### config.mk
export PLATFORM = ihp-sg13g2
export DESIGN_NAME = foo_feed_flat
export DESIGN_NICKNAME = d
export VERILOG_FILES = /design/src/rtl/foo_pkg.sv /design/src/rtl/foo_feed_if.sv /design/src/rtl/foo_feed_fifo.sv /design/src/rtl/foo_feed.sv /design/src/flat_wrapper.sv
export SDC_FILE = /design/constraint.sdc
export NUM_CORES = 1
export LEC_CHECK = 0
export BUFFER_PORTS_ARGS = -buffer_cell sg13g2_buf_2
export CAP_MARGIN = 20
export CORE_ASPECT_RATIO = 1.4
export CORE_MARGIN = 24
export CORE_UTILIZATION = 45
export CTS_CLUSTER_DIAMETER = 30
export DETAILED_ROUTE_END_ITERATION = 8
export GPL_TIMING_DRIVEN = 0
export PLACE_DENSITY = 0.68
export SETUP_SLACK_MARGIN = 0.3
export SLEW_MARGIN = 25
export SYNTH_ARGS = -nofsm -noshare
export SYNTH_HDL_FRONTEND = slang
export SYNTH_SLANG_ARGS = --single-unit
### constraint.sdc
create_clock -name clk -period 9.5 [get_ports clk]
set_input_delay 1.9 -clock clk [delete_from_list [all_inputs] [get_ports clk]]
set_output_delay 1.9 -clock clk [all_outputs]
set_load 0.02 [all_outputs]
### src/rtl/foo_pkg.sv
//============================================================================
// Module   : foo_pkg
// Brief    : Shared widths and defaults for the foo operand feed and accumulator.
// Revision : 1.0 - initial release
//============================================================================
`default_nettype none

package foo_pkg;
    localparam int WORD_W        = 64;
    localparam int LONG_W        = 129;
    localparam int DEPTH_DEFAULT = 4;
endpackage

`default_nettype wire

### src/rtl/foo_feed_if.sv
//============================================================================
// Module   : foo_feed_if
// Brief    : Operand-feed handshake, side-band and status bundle.
// Revision : 1.0 - initial release
//============================================================================
`default_nettype none

interface foo_feed_if #(
    parameter int DEPTH = foo_pkg::DEPTH_DEFAULT,
    parameter int CNT_W = 32
);
    localparam int LVL_W = $clog2(DEPTH + 1);

    logic                        in_valid;
    logic                        in_ready;
    logic [foo_pkg::WORD_W-1:0]  in_data;
    logic [foo_pkg::LONG_W-1:0]  in_long;
    logic                        hold;
    logic [foo_pkg::WORD_W-1:0]  a_out;
    logic [foo_pkg::LONG_W-1:0]  long_q;
    logic [LVL_W-1:0]            level;
    logic [CNT_W-1:0]            pop_count;

    modport master (
        output in_valid, in_data, in_long, hold,
        input  in_ready, a_out, long_q, level, pop_count
    );

    modport slave (
        input  in_valid, in_data, in_long, hold,
        output in_ready, a_out, long_q, level, pop_count
    );
endinterface

`default_nettype wire

### src/rtl/foo_feed_fifo.sv
//============================================================================
// Module   : foo_feed_fifo
// Brief    : Operand storage with wrapping pointers and occupancy; unregistered head.
// Revision : 1.0 - initial release
//============================================================================
`default_nettype none

module foo_feed_fifo
    import foo_pkg::*;
#(
    parameter  int DEPTH = DEPTH_DEFAULT,
    localparam int LVL_W = $clog2(DEPTH + 1)
) (
    input  wire logic              clk,
    input  wire logic              rst,
    input  wire logic              push,
    input  wire logic [WORD_W-1:0] push_data,
    input  wire logic              pop,
    output logic      [WORD_W-1:0] head_data,
    output logic      [LVL_W-1:0]  level,
    output logic                   full,
    output logic                   empty
);
    localparam int               PTR_W   = (DEPTH > 1) ? $clog2(DEPTH) : 1;
    localparam logic [PTR_W-1:0] PTR_ONE = PTR_W'(1);
    localparam logic [LVL_W-1:0] LVL_ONE = LVL_W'(1);

    logic [WORD_W-1:0] mem_q [DEPTH];
    logic [PTR_W-1:0]  wr_ptr_q, wr_ptr_d;
    logic [PTR_W-1:0]  rd_ptr_q, rd_ptr_d;
    logic [LVL_W-1:0]  level_q, level_d;
    logic              do_push, do_pop;

    assign full      = (level_q == LVL_W'(DEPTH));
    assign empty     = (level_q == '0);
    assign do_push   = push && !full;
    assign do_pop    = pop && !empty;
    assign head_data = mem_q[rd_ptr_q];
    assign level     = level_q;

    // DEPTH is a power of two, so pointer overflow is the modulo wrap.
    always_comb begin
        wr_ptr_d = wr_ptr_q;
        rd_ptr_d = rd_ptr_q;
        level_d  = level_q;
        if (do_push) wr_ptr_d = wr_ptr_q + PTR_ONE;
        if (do_pop)  rd_ptr_d = rd_ptr_q + PTR_ONE;
        case ({do_push, do_pop})
            2'b10:   level_d = level_q + LVL_ONE;
            2'b01:   level_d = level_q - LVL_ONE;
            default: level_d = level_q;
        endcase
    end

    always_ff @(posedge clk or posedge rst) begin
        if (rst) begin
            wr_ptr_q <= '0;
            rd_ptr_q <= '0;
            level_q  <= '0;
        end else begin
            wr_ptr_q <= wr_ptr_d;
            rd_ptr_q <= rd_ptr_d;
            level_q  <= level_d;
        end
    end

    always_ff @(posedge clk) begin
        if (do_push) mem_q[wr_ptr_q] <= push_data;
    end
endmodule

`default_nettype wire

### src/rtl/foo_feed.sv
//============================================================================
// Module   : foo_feed
// Brief    : FIFO-buffered operand feed into a downstream accumulator addend port.
// Revision : 1.0 - initial release
//============================================================================
`default_nettype none

module foo_feed
    import foo_pkg::*;
#(
    parameter int DEPTH = DEPTH_DEFAULT,
    parameter int CNT_W = 32
) (
    input  wire logic  clk,
    input  wire logic  rst,
    foo_feed_if.slave  bus
);
    localparam int               LVL_W   = $clog2(DEPTH + 1);
    localparam logic [CNT_W-1:0] CNT_ONE = CNT_W'(1);

    logic              in_ready, push, pop, full, empty;
    logic [WORD_W-1:0] head_data;
    logic [LVL_W-1:0]  level;

    logic [WORD_W-1:0] a_out_q, a_out_d;
    logic [LONG_W-1:0] long_q_q, long_q_d;
    logic [CNT_W-1:0]  pop_count_q, pop_count_d;

    // Ready depends only on stored occupancy, never on this cycle's valid or hold.
    assign in_ready = !full && !rst;
    assign push     = bus.in_valid && in_ready;
    assign pop      = !bus.hold && !empty;

    foo_feed_fifo #(.DEPTH(DEPTH)) u_fifo (
        .clk       (clk),
        .rst       (rst),
        .push      (push),
        .push_data (bus.in_data),
        .pop       (pop),
        .head_data (head_data),
        .level     (level),
        .full      (full),
        .empty     (empty)
    );

    always_comb begin
        a_out_d     = pop ? head_data : '0;
        long_q_d    = push ? bus.in_long : long_q_q;
        pop_count_d = pop ? pop_count_q + CNT_ONE : pop_count_q;
    end

    always_ff @(posedge clk or posedge rst) begin
        if (rst) begin
            a_out_q     <= '0;
            long_q_q    <= '0;
            pop_count_q <= '0;
        end else begin
            a_out_q     <= a_out_d;
            long_q_q    <= long_q_d;
            pop_count_q <= pop_count_d;
        end
    end

    assign bus.in_ready  = in_ready;
    assign bus.a_out     = a_out_q;
    assign bus.long_q    = long_q_q;
    assign bus.level     = level;
    assign bus.pop_count = pop_count_q;
endmodule

`default_nettype wire

### src/flat_wrapper.sv
// flat-port wrapper written by rule: the top's interface ports become plain ports
module foo_feed_flat import foo_pkg::*;
#(
    parameter int DEPTH = DEPTH_DEFAULT,
    parameter int CNT_W = 32
)
  (clk, rst, bus_in_valid, bus_in_data, bus_in_long, bus_hold, bus_in_ready, bus_a_out, bus_long_q, bus_level, bus_pop_count);
  foo_feed_if #(.DEPTH(DEPTH), .CNT_W(CNT_W)) bus_i ();
  input  wire logic clk;
  input  wire logic rst;
  input wire logic [$bits(bus_i.in_valid)-1:0] bus_in_valid;
  input wire logic [$bits(bus_i.in_data)-1:0] bus_in_data;
  input wire logic [$bits(bus_i.in_long)-1:0] bus_in_long;
  input wire logic [$bits(bus_i.hold)-1:0] bus_hold;
  output wire logic [$bits(bus_i.in_ready)-1:0] bus_in_ready;
  output wire logic [$bits(bus_i.a_out)-1:0] bus_a_out;
  output wire logic [$bits(bus_i.long_q)-1:0] bus_long_q;
  output wire logic [$bits(bus_i.level)-1:0] bus_level;
  output wire logic [$bits(bus_i.pop_count)-1:0] bus_pop_count;
  assign bus_i.in_valid = bus_in_valid;
  assign bus_i.in_data = bus_in_data;
  assign bus_i.in_long = bus_in_long;
  assign bus_i.hold = bus_hold;
  assign bus_in_ready = bus_i.in_ready;
  assign bus_a_out = bus_i.a_out;
  assign bus_long_q = bus_i.long_q;
  assign bus_level = bus_i.level;
  assign bus_pop_count = bus_i.pop_count;
  foo_feed #(.DEPTH(DEPTH), .CNT_W(CNT_W)) u_core (.clk(clk), .rst(rst), .bus(bus_i));
endmodule
==> results_dict.tcl, run 1 <==
set metrics [dict create \
    status "finished, violations left" \
    violations "max-fanout violations" \
    cts_resized 0 \
    ys_ff_latch 488 \
    h-tree-depth 4 \
    drtAntennaViolNets 0 \
    synth_area_um2 36000 \
    syn_area_per_cell_um2 30.4 \
    die_w_um 287 \
    final_common_cell "dfrbpq_1" \
    first_iter_violations 351 \
    cts.clk_slew.worst_paths_ns 0.02 \
    start_util 0.458 \
    ys_types 26 \
    antenna_found_initial 0 \
    areaGrowthSynthToFinish_pct 37.6 \
    netlist.area_leader.share 0.665 \
    drv_fanout 1 \
    endpoint_kind "primary output" \
    ys_seq_area_frac 0.665 \
    tightest_slew_ns 0.499 \
    synth.area.top_cells "dfrbpq_1, mux2_1, mux4_1" \
    route.detailed.drc 0 \
    rsz0062_at_grt "no" \
    hpwl_mm 61.9 \
    io_pins 426 \
    slew_headroom 0.801 \
    start_kind "input port" \
    crit_path_max_fanout 3 \
    timing.hold.ws_ns 0.282 \
    tritoncts "built" \
    nWellTaps 0 \
    clk_path_buf_depth 3 \
    finalHoldViolations 0 \
    slew_viol_final 0 \
    finalInstanceArea_um2 49500 \
    reg2reg_depth 11 \
    drt-vias-per-instance 5.49 \
    layout_min_cycle_time_ns 4.06 \
    grt-ovfl-total 0 \
    fin_worst_skew_ns 0.0100 \
    grt_pass1_vias 13700 \
    grt_pass1_wl_mm 114 \
    nFillCells 3517 \
    maxCapViolCount 0 \
    clk_latency_ns 0.33 \
    fin_setup_tns_ns 0 \
    core-area_um2 78500 \
    die_area_um2 110000 \
    num_rows 87 \
    yosys.area.top_type "dfrbpq_1" \
    post-cts-setup-buffer-count 0 \
    yosys_warnings 1 \
    finalNetCount 2297 \
    p_leak_uw 2.28 \
    hold_class "reg -> reg" \
    fmax_ghz 0.246 \
    layout-drive-gt1-share 0.310 \
    dr.pass1.iters 4 \
    gp_congestion 0.627 \
    whs_path_depth 1 \
    dpl_cell_area_um2 42400 \
    grt_start_max_net_pins 17 \
    wl_mm 79.6 \
    rrSetupSlack_ns 7.48 \
    peakVddDrop_v 0.00211 \
    final_cell_mix "dfrbpq_1, buf_2, mux2_1, tiehi, buf_16" \
    fin_crit_sh 0.427 \
    antenna_cells 0 \
    synth_cells 1185 \
    wl_per_cell_um 36.4 \
    worstPathRequired_ns 7.60 \
    crit_end "bus_in_ready" \
    startpoint "rst" \
    rr_endpoint "u_core.u_fifo.mem_q[1][36]" \
    hold_buffers 0 \
    cts.sinks 488 \
    root_buffer "buf_16" \
    tritoncts.num_buffers 129 \
    power_density_nw_per_um2 178 \
    path_class "in -> out" \
    r2r_start "u_core.u_fifo.level[0]" \
    vias 12000 \
    placement.io_buffers 425 \
    finalSetupViolCount 0 \
    cp.arrival_ns 2.16 \
    track_usage 0.0922 \
    die_h_um 383 \
]
[worst min path at each step]
stage / slack, ns / start / to
3_3_place_gp: 0.27 / u_core.bus.pop_count[31] / u_core.bus.pop_count[31]
3_5_place_dp: 0.28 / u_core.bus.pop_count[31] / u_core.bus.pop_count[31]
5_1_grt: 0.30 / u_core.bus.pop_count[31] / u_core.bus.pop_count[31]
4_1_cts: 0.29 / u_core.bus.pop_count[31] / u_core.bus.pop_count[31]
6_report: 0.28 / u_core.bus.pop_count[31] / u_core.bus.pop_count[31]
2_1_floorplan: 0.29 / u_core.u_fifo.wr_ptr_q[0] / u_core.u_fifo.wr_ptr_q[0]
[kinds of logic after synthesis]
family / count (synthesis) / synth area share
xor gates and xnor gates: 39 / 0.0157
AOI/OAI and AO/OA: 7 / 0.00187
buffers and inverters: 78 / 0.0237
DFF: 488 / 0.665
and+or+nand+nor: 123 / 0.0318
muxes: 449 / 0.262
other: 1 / 0.000202
[power breakdown]
group / switching, uW / internal [uW]
Combinational: 675 / 927
Clock: 850 / 2240
Sequential: 263 / 3860
Total: 1790 / 7030
[routing by layer]
metal / vias to the layer above / share of wire / routed length [um] / GRT usage
Metal5: - / 0 / 0 / 0
Metal3: 41 / 0.51 / 40700 / 0.166
Metal2: 5557 / 0.49 / 38700 / 0.206
Metal4: 0 / 0.0029 / 232 / 0
Metal1: 6425 / - / - / -
[state kept, by name, indices dropped and copies added (netlist names)]
| signal | cells |
|---|---|
| u_core.bus.long_q | 129 |
| u_core.u_fifo.mem_q | 256 |
| u_core.u_fifo.level | 3 |
| u_core.bus.pop_count | 32 |
| u_core.u_fifo.rd_ptr_q | 2 |
| u_core.u_fifo.wr_ptr_q | 2 |
| u_core.bus.a_out | 64 |
[final cells by class]
| class | count | area (um^2) | area share |
|---|---|---|---|
| Multi-Input combinational cell | 618 | 11200 | 0.226 |
| Tie cell | 256 | 1860 | 0.0375 |
| Clock buffer | 158 | 6600 | 0.133 |
| Buffer | 75 | 836 | 0.0169 |
| Clock inverter | 62 | 466 | 0.00942 |
| Inverter | 3 | 16.3 | 0.000330 |
| Timing Repair Buffer | 529 | 4610 | 0.0931 |
| Sequential cell | 488 | 23900 | 0.483 |
[cell usage after synthesis (all sizes together)]
library cell and number:
tiehi 1, nand2b 2, and3 8, xnor2 32, nor3 4, nor4 1
and4 1, a21o 1, mux2 385, or2 1, and2 67, nor2 6
o21ai 2, buf 75, mux4 64, nand3 11, nand4 9, nand2 13
dfrbpq 488, xor2 7, inv 3, a21oi 4
[through the flow]
step | cells | power, uW | util | worst slack (ns)
finish | 2189 | 8820 | 0.631 | 5.44
global route | 2189 | 9100 | 0.631 | 5.39
CTS | 2189 | 8870 | 0.631 | 5.42
detailed placement | 1969 | 5750 | 0.541 | 5.43
global placement | 1865 | 5700 | 0.531 | 1.58
floorplan | 1440 | 5190 | - | 3.34
[worst max-delay path: stages]
cell,delay [ns]
buf_2,0.07
a21oi_1,0.07
buf_2,0.12
(Power assumes the default switching activity.)
==> run 2, diff against run 1 <==
==> constraint.sdc (replaced) <==
create_clock -name clk -period 3.95 [get_ports clk]
set_input_delay 0.79 -clock clk [delete_from_list [all_inputs] [get_ports clk]]
set_output_delay 0.79 -clock clk [all_outputs]
set_load 0.02 [all_outputs]
==> run 2 against run 1 <==
  * The run still ends with max-fanout violations unresolved
  * Sequential share of layout area is 0.087 points higher
  * Global-route usage about the same
  * Worst setup slack lost 3.8 ns
  * Combinational power up 140%
  * Die area is the same
  * Via count grew 1.1%
  * Final cell count fell by 0.27%
  * Register-to-register slack lost 5.6 ns
  * Total power rose by 140%
  * Hold slack got worse by 0.0032 ns
  * Flip-flop and latch count unchanged
  * Final area shrank 0.18%
  * Critical endpoint is now u_core.u_fifo.mem_q[1][61]
  * Largest power group unchanged
  * Highest routed layer is now Metal5
==> results_dict.tcl, run 2 (synthesized netlist as in run 1, its figures left out) <==
set metrics [dict create \
    start_util 0.458 \
    finalSetupViolCount 0 \
    tritoncts.num_buffers 129 \
    slew_viol_final 0 \
    layout-drive-gt1-share 0.306 \
    num_rows 87 \
    h-tree-depth 4 \
    final_cell_mix "dfrbpq_1, buf_2, mux2_1, tiehi, buf_16" \
    fmax_ghz 0.431 \
    fin_worst_skew_ns 0.00968 \
    grt-ovfl-total 0 \
    whs_path_depth 1 \
    wl_mm 80.0 \
    route.detailed.drc 0 \
    die_h_um 383 \
    die_area_um2 110000 \
    peakVddDrop_v 0.00835 \
    hpwl_mm 62.4 \
    io_pins 426 \
    tritoncts "built" \
    worstPathRequired_ns 4.15 \
    grt_start_max_net_pins 17 \
    seq_area_um2 23900 \
    drv_fanout 1 \
    crit_path_max_fanout 8 \
    antenna_cells 0 \
    cp.arrival_ns 2.52 \
    hold_buffers 0 \
    final_util 0.630 \
    largest_reg_flops 256 \
    nWellTaps 0 \
    grt_pass1_vias 13600 \
    cts.sinks 488 \
    first_iter_violations 421 \
    drtAntennaViolNets 0 \
    antenna_found_initial 0 \
    post-cts-setup-buffer-count 0 \
    nFillCells 3500 \
    reg2reg_depth 11 \
    clk_latency_ns 0.33 \
    final_common_cell "dfrbpq_1" \
    power_density_nw_per_um2 428 \
    layout_setup_ws_ns 1.63 \
    grt_pass1_wl_mm 113 \
    vias 12200 \
    layout_min_cycle_time_ns 2.32 \
    areaGrowthSynthToFinish_pct 37.4 \
    dr.pass1.iters 4 \
    multi_input_area_um2 11200 \
    maxCapViolCount 0 \
    die_w_um 287 \
    track_usage 0.0919 \
    root_buffer "buf_16" \
    path_class "in -> reg" \
    hold_class "reg -> reg" \
    timing.hold.ws_ns 0.279 \
    cts.clk_slew.worst_paths_ns 0.02 \
    slew_headroom 0.798 \
    dp_worst_setup_slack_ns 1.28 \
    start_kind "input port" \
    wl_per_cell_um 36.6 \
    clk_path_buf_depth 3 \
    cts_resized 0 \
    violations "max-fanout violations" \
    finalNetCount 2298 \
    placement.io_buffers 425 \
    regMostFlops "u_core.u_fifo.mem_q" \
    drt-vias-per-instance 5.57 \
    fin_crit_sh 0.587 \
    dpl_cell_area_um2 42400 \
    core-area_um2 78500 \
    status "finished, violations left" \
    finalInstanceArea_um2 49400 \
    endpoint_kind "flip-flop" \
    gp_congestion 0.625 \
    rsz0062_at_grt "no" \
    tightest_slew_ns 0.508 \
    finalHoldViolations 0 \
    p_leak_uw 2.29 \
]
-- run 2: power breakdown --
part | switching (uW) | total [uW] | internal (uW)
clock | 2020 | 7370 | 5340
sequential | 627 | 9920 | 9290
combinational | 1630 | 3860 | 2230
total | 4280 | 21100 | 16900
-- run 2: layout make-up --
type,count,share of cell area
Timing Repair Buffer,530,0.0935
Tie cell,256,0.0376
Sequential cell,488,0.484
Inverter,3,0.000367
Clock buffer,154,0.133
Clock inverter,59,0.00848
Multi-Input combinational cell,618,0.227
Buffer,75,0.0169
-- run 2: metrics by stage --
stage | TNS [ns] | std cells | total power (uW)
floorplan | 0 | 1440 | 12400
global placement | -4.51 | 1865 | 13700
detailed placement | 0 | 1969 | 13800
CTS | 0 | 2182 | 21300
global route | 0 | 2183 | 21800
finish | 0 | 2183 | 21100
-- run 2: worst paths after layout --
check,startpoint,end,slack [ns]
max reg2reg,u_core.u_fifo.level[0],u_core.u_fifo.mem_q[1][61],1.90
min,u_core.bus.pop_count[31],u_core.bus.pop_count[31],0.28
max in group asynchronous,rst,u_core.bus.long_q[10],2.09
min in group asynchronous,rst,u_core.bus.pop_count[1],1.04
max,rst,u_core.u_fifo.mem_q[1][61],1.63
min reg2reg,u_core.bus.pop_count[31],u_core.bus.pop_count[31],0.28
-- run 2: routing by layer --
layer	wire length, um	vias to the layer above	global-route usage
Metal1	-	6418	-
Metal3	41100	42	0.167
Metal2	38700	5692	0.203
Metal4	151	2	0
Metal5	6	-	0
-- run 2: worst max-delay path: stages --
cell,delay (ns)
buf_2,0.07
nand2b_1,0.11
a21oi_1,0.07
buf_2,0.16
nand2_1,0.11
nor2_1,0.08
buf_4,0.12
buf_1,0.33
buf_8,0.18
buf_1,0.27
mux2_1,0.23
==> run 3, diff against run 2 <==
--- a/config.mk
+++ b/config.mk
@@ -5,6 +5,7 @@
 export SDC_FILE = /design/constraint.sdc
 export NUM_CORES = 1
 export LEC_CHECK = 0
+export ABC_AREA = 1
 export BUFFER_PORTS_ARGS = -buffer_cell sg13g2_buf_2
 export CAP_MARGIN = 20
 export CORE_ASPECT_RATIO = 1.4
==> constraint.sdc (replaced) <==
create_clock -name clk -period 2.4 [get_ports clk]
set_input_delay 0.48 -clock clk [delete_from_list [all_inputs] [get_ports clk]]
set_output_delay 0.48 -clock clk [all_outputs]
set_load 0.02 [all_outputs]
==> run 3 against run 2 <==
  * The flow still finishes with violations (max-fanout violations)
  * Total power increased by 86%
  * Largest power group unchanged
  * Clock-buffer cell count increased by 37
  * Final cell count increased by 38%
==> results_dict.tcl, run 3 <==
set metrics [dict create \
    final_common_cell "dfrbpq_1" \
    post-place-cells 2763 \
    core-area_um2 81400 \
    post-cts-setup-buffer-count 0 \
    fin_setup_tns_ns 0 \
    cp.arrival_ns 2.13 \
    slew_viol_final 0 \
    ys_types 21 \
    dp_worst_setup_slack_ns -0.122 \
    slew_headroom 0.873 \
    track_usage 0.110 \
    ys.flop_type "dfrbpq_1" \
    regMostFlops "u_core.u_fifo.mem_q" \
    layout_setup_ws_ns 0.506 \
    grt_start_max_net_pins 17 \
    crit_path_max_fanout 8 \
    p_total_uw 39200 \
    grt_pass1_vias 17700 \
    cts.sinks 488 \
    grt_pass1_wl_mm 140 \
    synth_commonest_cells "dfrbpq_1, o21ai_1, nand2_1, inv_1, a21oi_1" \
    yosys_warnings 1 \
    start_util 0.454 \
    grt-ovfl-total 0 \
    drv_fanout 1 \
    num_rows 89 \
    maxCapViolCount 0 \
    endpoint_kind "flip-flop" \
    die_h_um 387 \
    die_area_um2 112000 \
    fin_worst_skew_ns 0.00784 \
    nFillCells 3809 \
    wl_metal3_mm 45.1 \
    final_util 0.647 \
    violations "max-fanout violations" \
    route.detailed.drc 0 \
    io_pins 426 \
    largest_reg_flops 256 \
    yosysMostFrequentCell "dfrbpq_1" \
    tritoncts "built" \
    p_leak_uw 2.27 \
    layout_min_cycle_time_ns 1.89 \
    final-instance-count-excl-fill 3007 \
    finalHoldViolations 0 \
    ys_seq_area_frac 0.647 \
    cts.clk_slew.worst_paths_ns 0.02 \
    syn_area_per_cell_um2 19.2 \
    path_class "reg -> reg" \
    hpwl_mm 74.3 \
    h-tree-depth 5 \
    synth_area_um2 37000 \
    netlist.area_leader.share 0.647 \
    die_w_um 290 \
    fmax_ghz 0.528 \
    root_buffer "buf_16" \
    wl_per_cell_um 32.2 \
    fin_crit_sh 0.789 \
    layout-drive-gt1-share 0.226 \
    reg2reg_depth 12 \
    gp_congestion 0.679 \
    tightest_slew_ns 0.319 \
    placement.io_buffers 425 \
    areaGrowthSynthToFinish_pct 42.5 \
    first_iter_violations 974 \
    rsz0062_at_grt "no" \
    finalNetCount 3124 \
    synth.area.top_cells "dfrbpq_1, o21ai_1, mux2_1" \
    power_density_nw_per_um2 745 \
    peakVddDrop_v 0.0108 \
    synth_cells 1921 \
    vias 17200 \
    yosys.area.top_type "dfrbpq_1" \
    whs_path_depth 2 \
    drt-vias-per-instance 5.72 \
    tritoncts.num_buffers 162 \
    clk_latency_ns 0.38 \
    ys_ff_latch 488 \
    antenna_cells 0 \
    finalSetupViolCount 0 \
    start_kind "flip-flop" \
    clk_path_buf_depth 4 \
    wl_mm 96.7 \
    dr.pass1.iters 5 \
    worstPathRequired_ns 2.63 \
    hold_class "reg -> reg" \
    status "finished, violations left" \
    antenna_found_initial 0 \
    wl_metal4_mm 3.20 \
    nWellTaps 0 \
    final_cell_mix "dfrbpq_1, buf_2, o21ai_1, nand2_1, buf_1" \
    drtAntennaViolNets 0 \
    drt-metal2-wl_mm 48.4 \
]
==> run 3: changes by cell type in the layout (fill, tap and decap cells not counted), moves of 128 or more <==
| cell | before | now |
|---|---|---|
| o21ai_1 | 2 | 323 |
| mux2_1 | 385 | 129 |
| buf_1 | 125 | 271 |
| nand2_1 | 13 | 280 |
| a21oi_1 | 4 | 135 |
| inv_1 | 29 | 174 |
| nand2b_1 | 2 | 130 |
==> run 3: path summary, 6_finish.rpt <==
check	endpoint	slack, ns	startpoint
setup / recovery	u_core.bus.a_out[43]	0.51	u_core.u_fifo.level[0]
hold / removal	u_core.u_fifo.mem_q[1][11]	0.28	u_core.u_fifo.mem_q[1][11]
setup reg to reg	u_core.bus.a_out[43]	0.51	u_core.u_fifo.level[0]
hold reg to reg	u_core.u_fifo.mem_q[1][11]	0.28	u_core.u_fifo.mem_q[1][11]
max in group asynchronous	u_core.bus.long_q[116]	0.90	rst
min in group asynchronous	u_core.bus.a_out[36]	0.80	rst
==> run 3: area by class of cell <==
type / count / area [um^2] / area share
clock buffer: 191 / 8400 / 0.160
inverter: 156 / 855 / 0.0162
multi-input combinational: 1153 / 11300 / 0.215
timing repair buffer: 587 / 5070 / 0.0962
clock inverter: 53 / 383 / 0.00727
tie: 256 / 1860 / 0.0353
buffer: 123 / 893 / 0.0169
sequential: 488 / 23900 / 0.454
==> run 3: stage by stage <==
stage / area (um^2) / hold slack, ns
after floorplan: 38800 / 0.260
after global placement: 42700 / 0.273
after detailed placement: 43800 / 0.279
after CTS: 52600 / 0.228
after global routing: 52700 / 0.227
final: 52700 / 0.283
==> run 3: cell families after synthesis <==
| kind of cell | count (synthesis) | share of synthesized area |
|---|---|---|
| muxes | 129 | 0.0633 |
| other | 1 | 0.000196 |
| DFF | 488 | 0.647 |
| and+or+nand+nor | 539 | 0.119 |
| buffers and inverters | 279 | 0.0471 |
| xor gates and xnor gates | 27 | 0.0106 |
| AOI/OAI and AO/OA | 458 | 0.112 |
==> run 3: routing by layer <==
metal   up-vias  GRT usage  part of all wire
Metal4        2    0.00409             0.033
Metal2     8144      0.267              0.50
Metal5        -          0          0.000062
Metal1     8622          -                 -
Metal3      424      0.179              0.47
==> run 3: worst max-delay path: stages, from the launching register on <==
cell and delay [ns]:
dfrbpq_1 0.21, nor2_2 0.11, a21oi_1 0.09, buf_1 0.10, buf_2 0.15, inv_1 0.10
buf_1 0.12, buf_2 0.15, buf_1 0.16, buf_4 0.17, buf_1 0.14, buf_2 0.17
a21oi_1 0.08
==> run 3: what timing repair did <==
| action | CTS | global route |
|---|---|---|
| endpoints found under the setup margin | 50 | 166 |
| hold buffers | 0 | 0 |
| gates cloned | 0 | 0 |
| resized for setup | 8 | 10 |
==> run 3: where the power goes <==
part           total [uW]  switching (uW)  internal, uW
combinational        7500            4570          2930
clock               15100            3850         11300
sequential          16600            1020         15600
total               39200            9440         29800
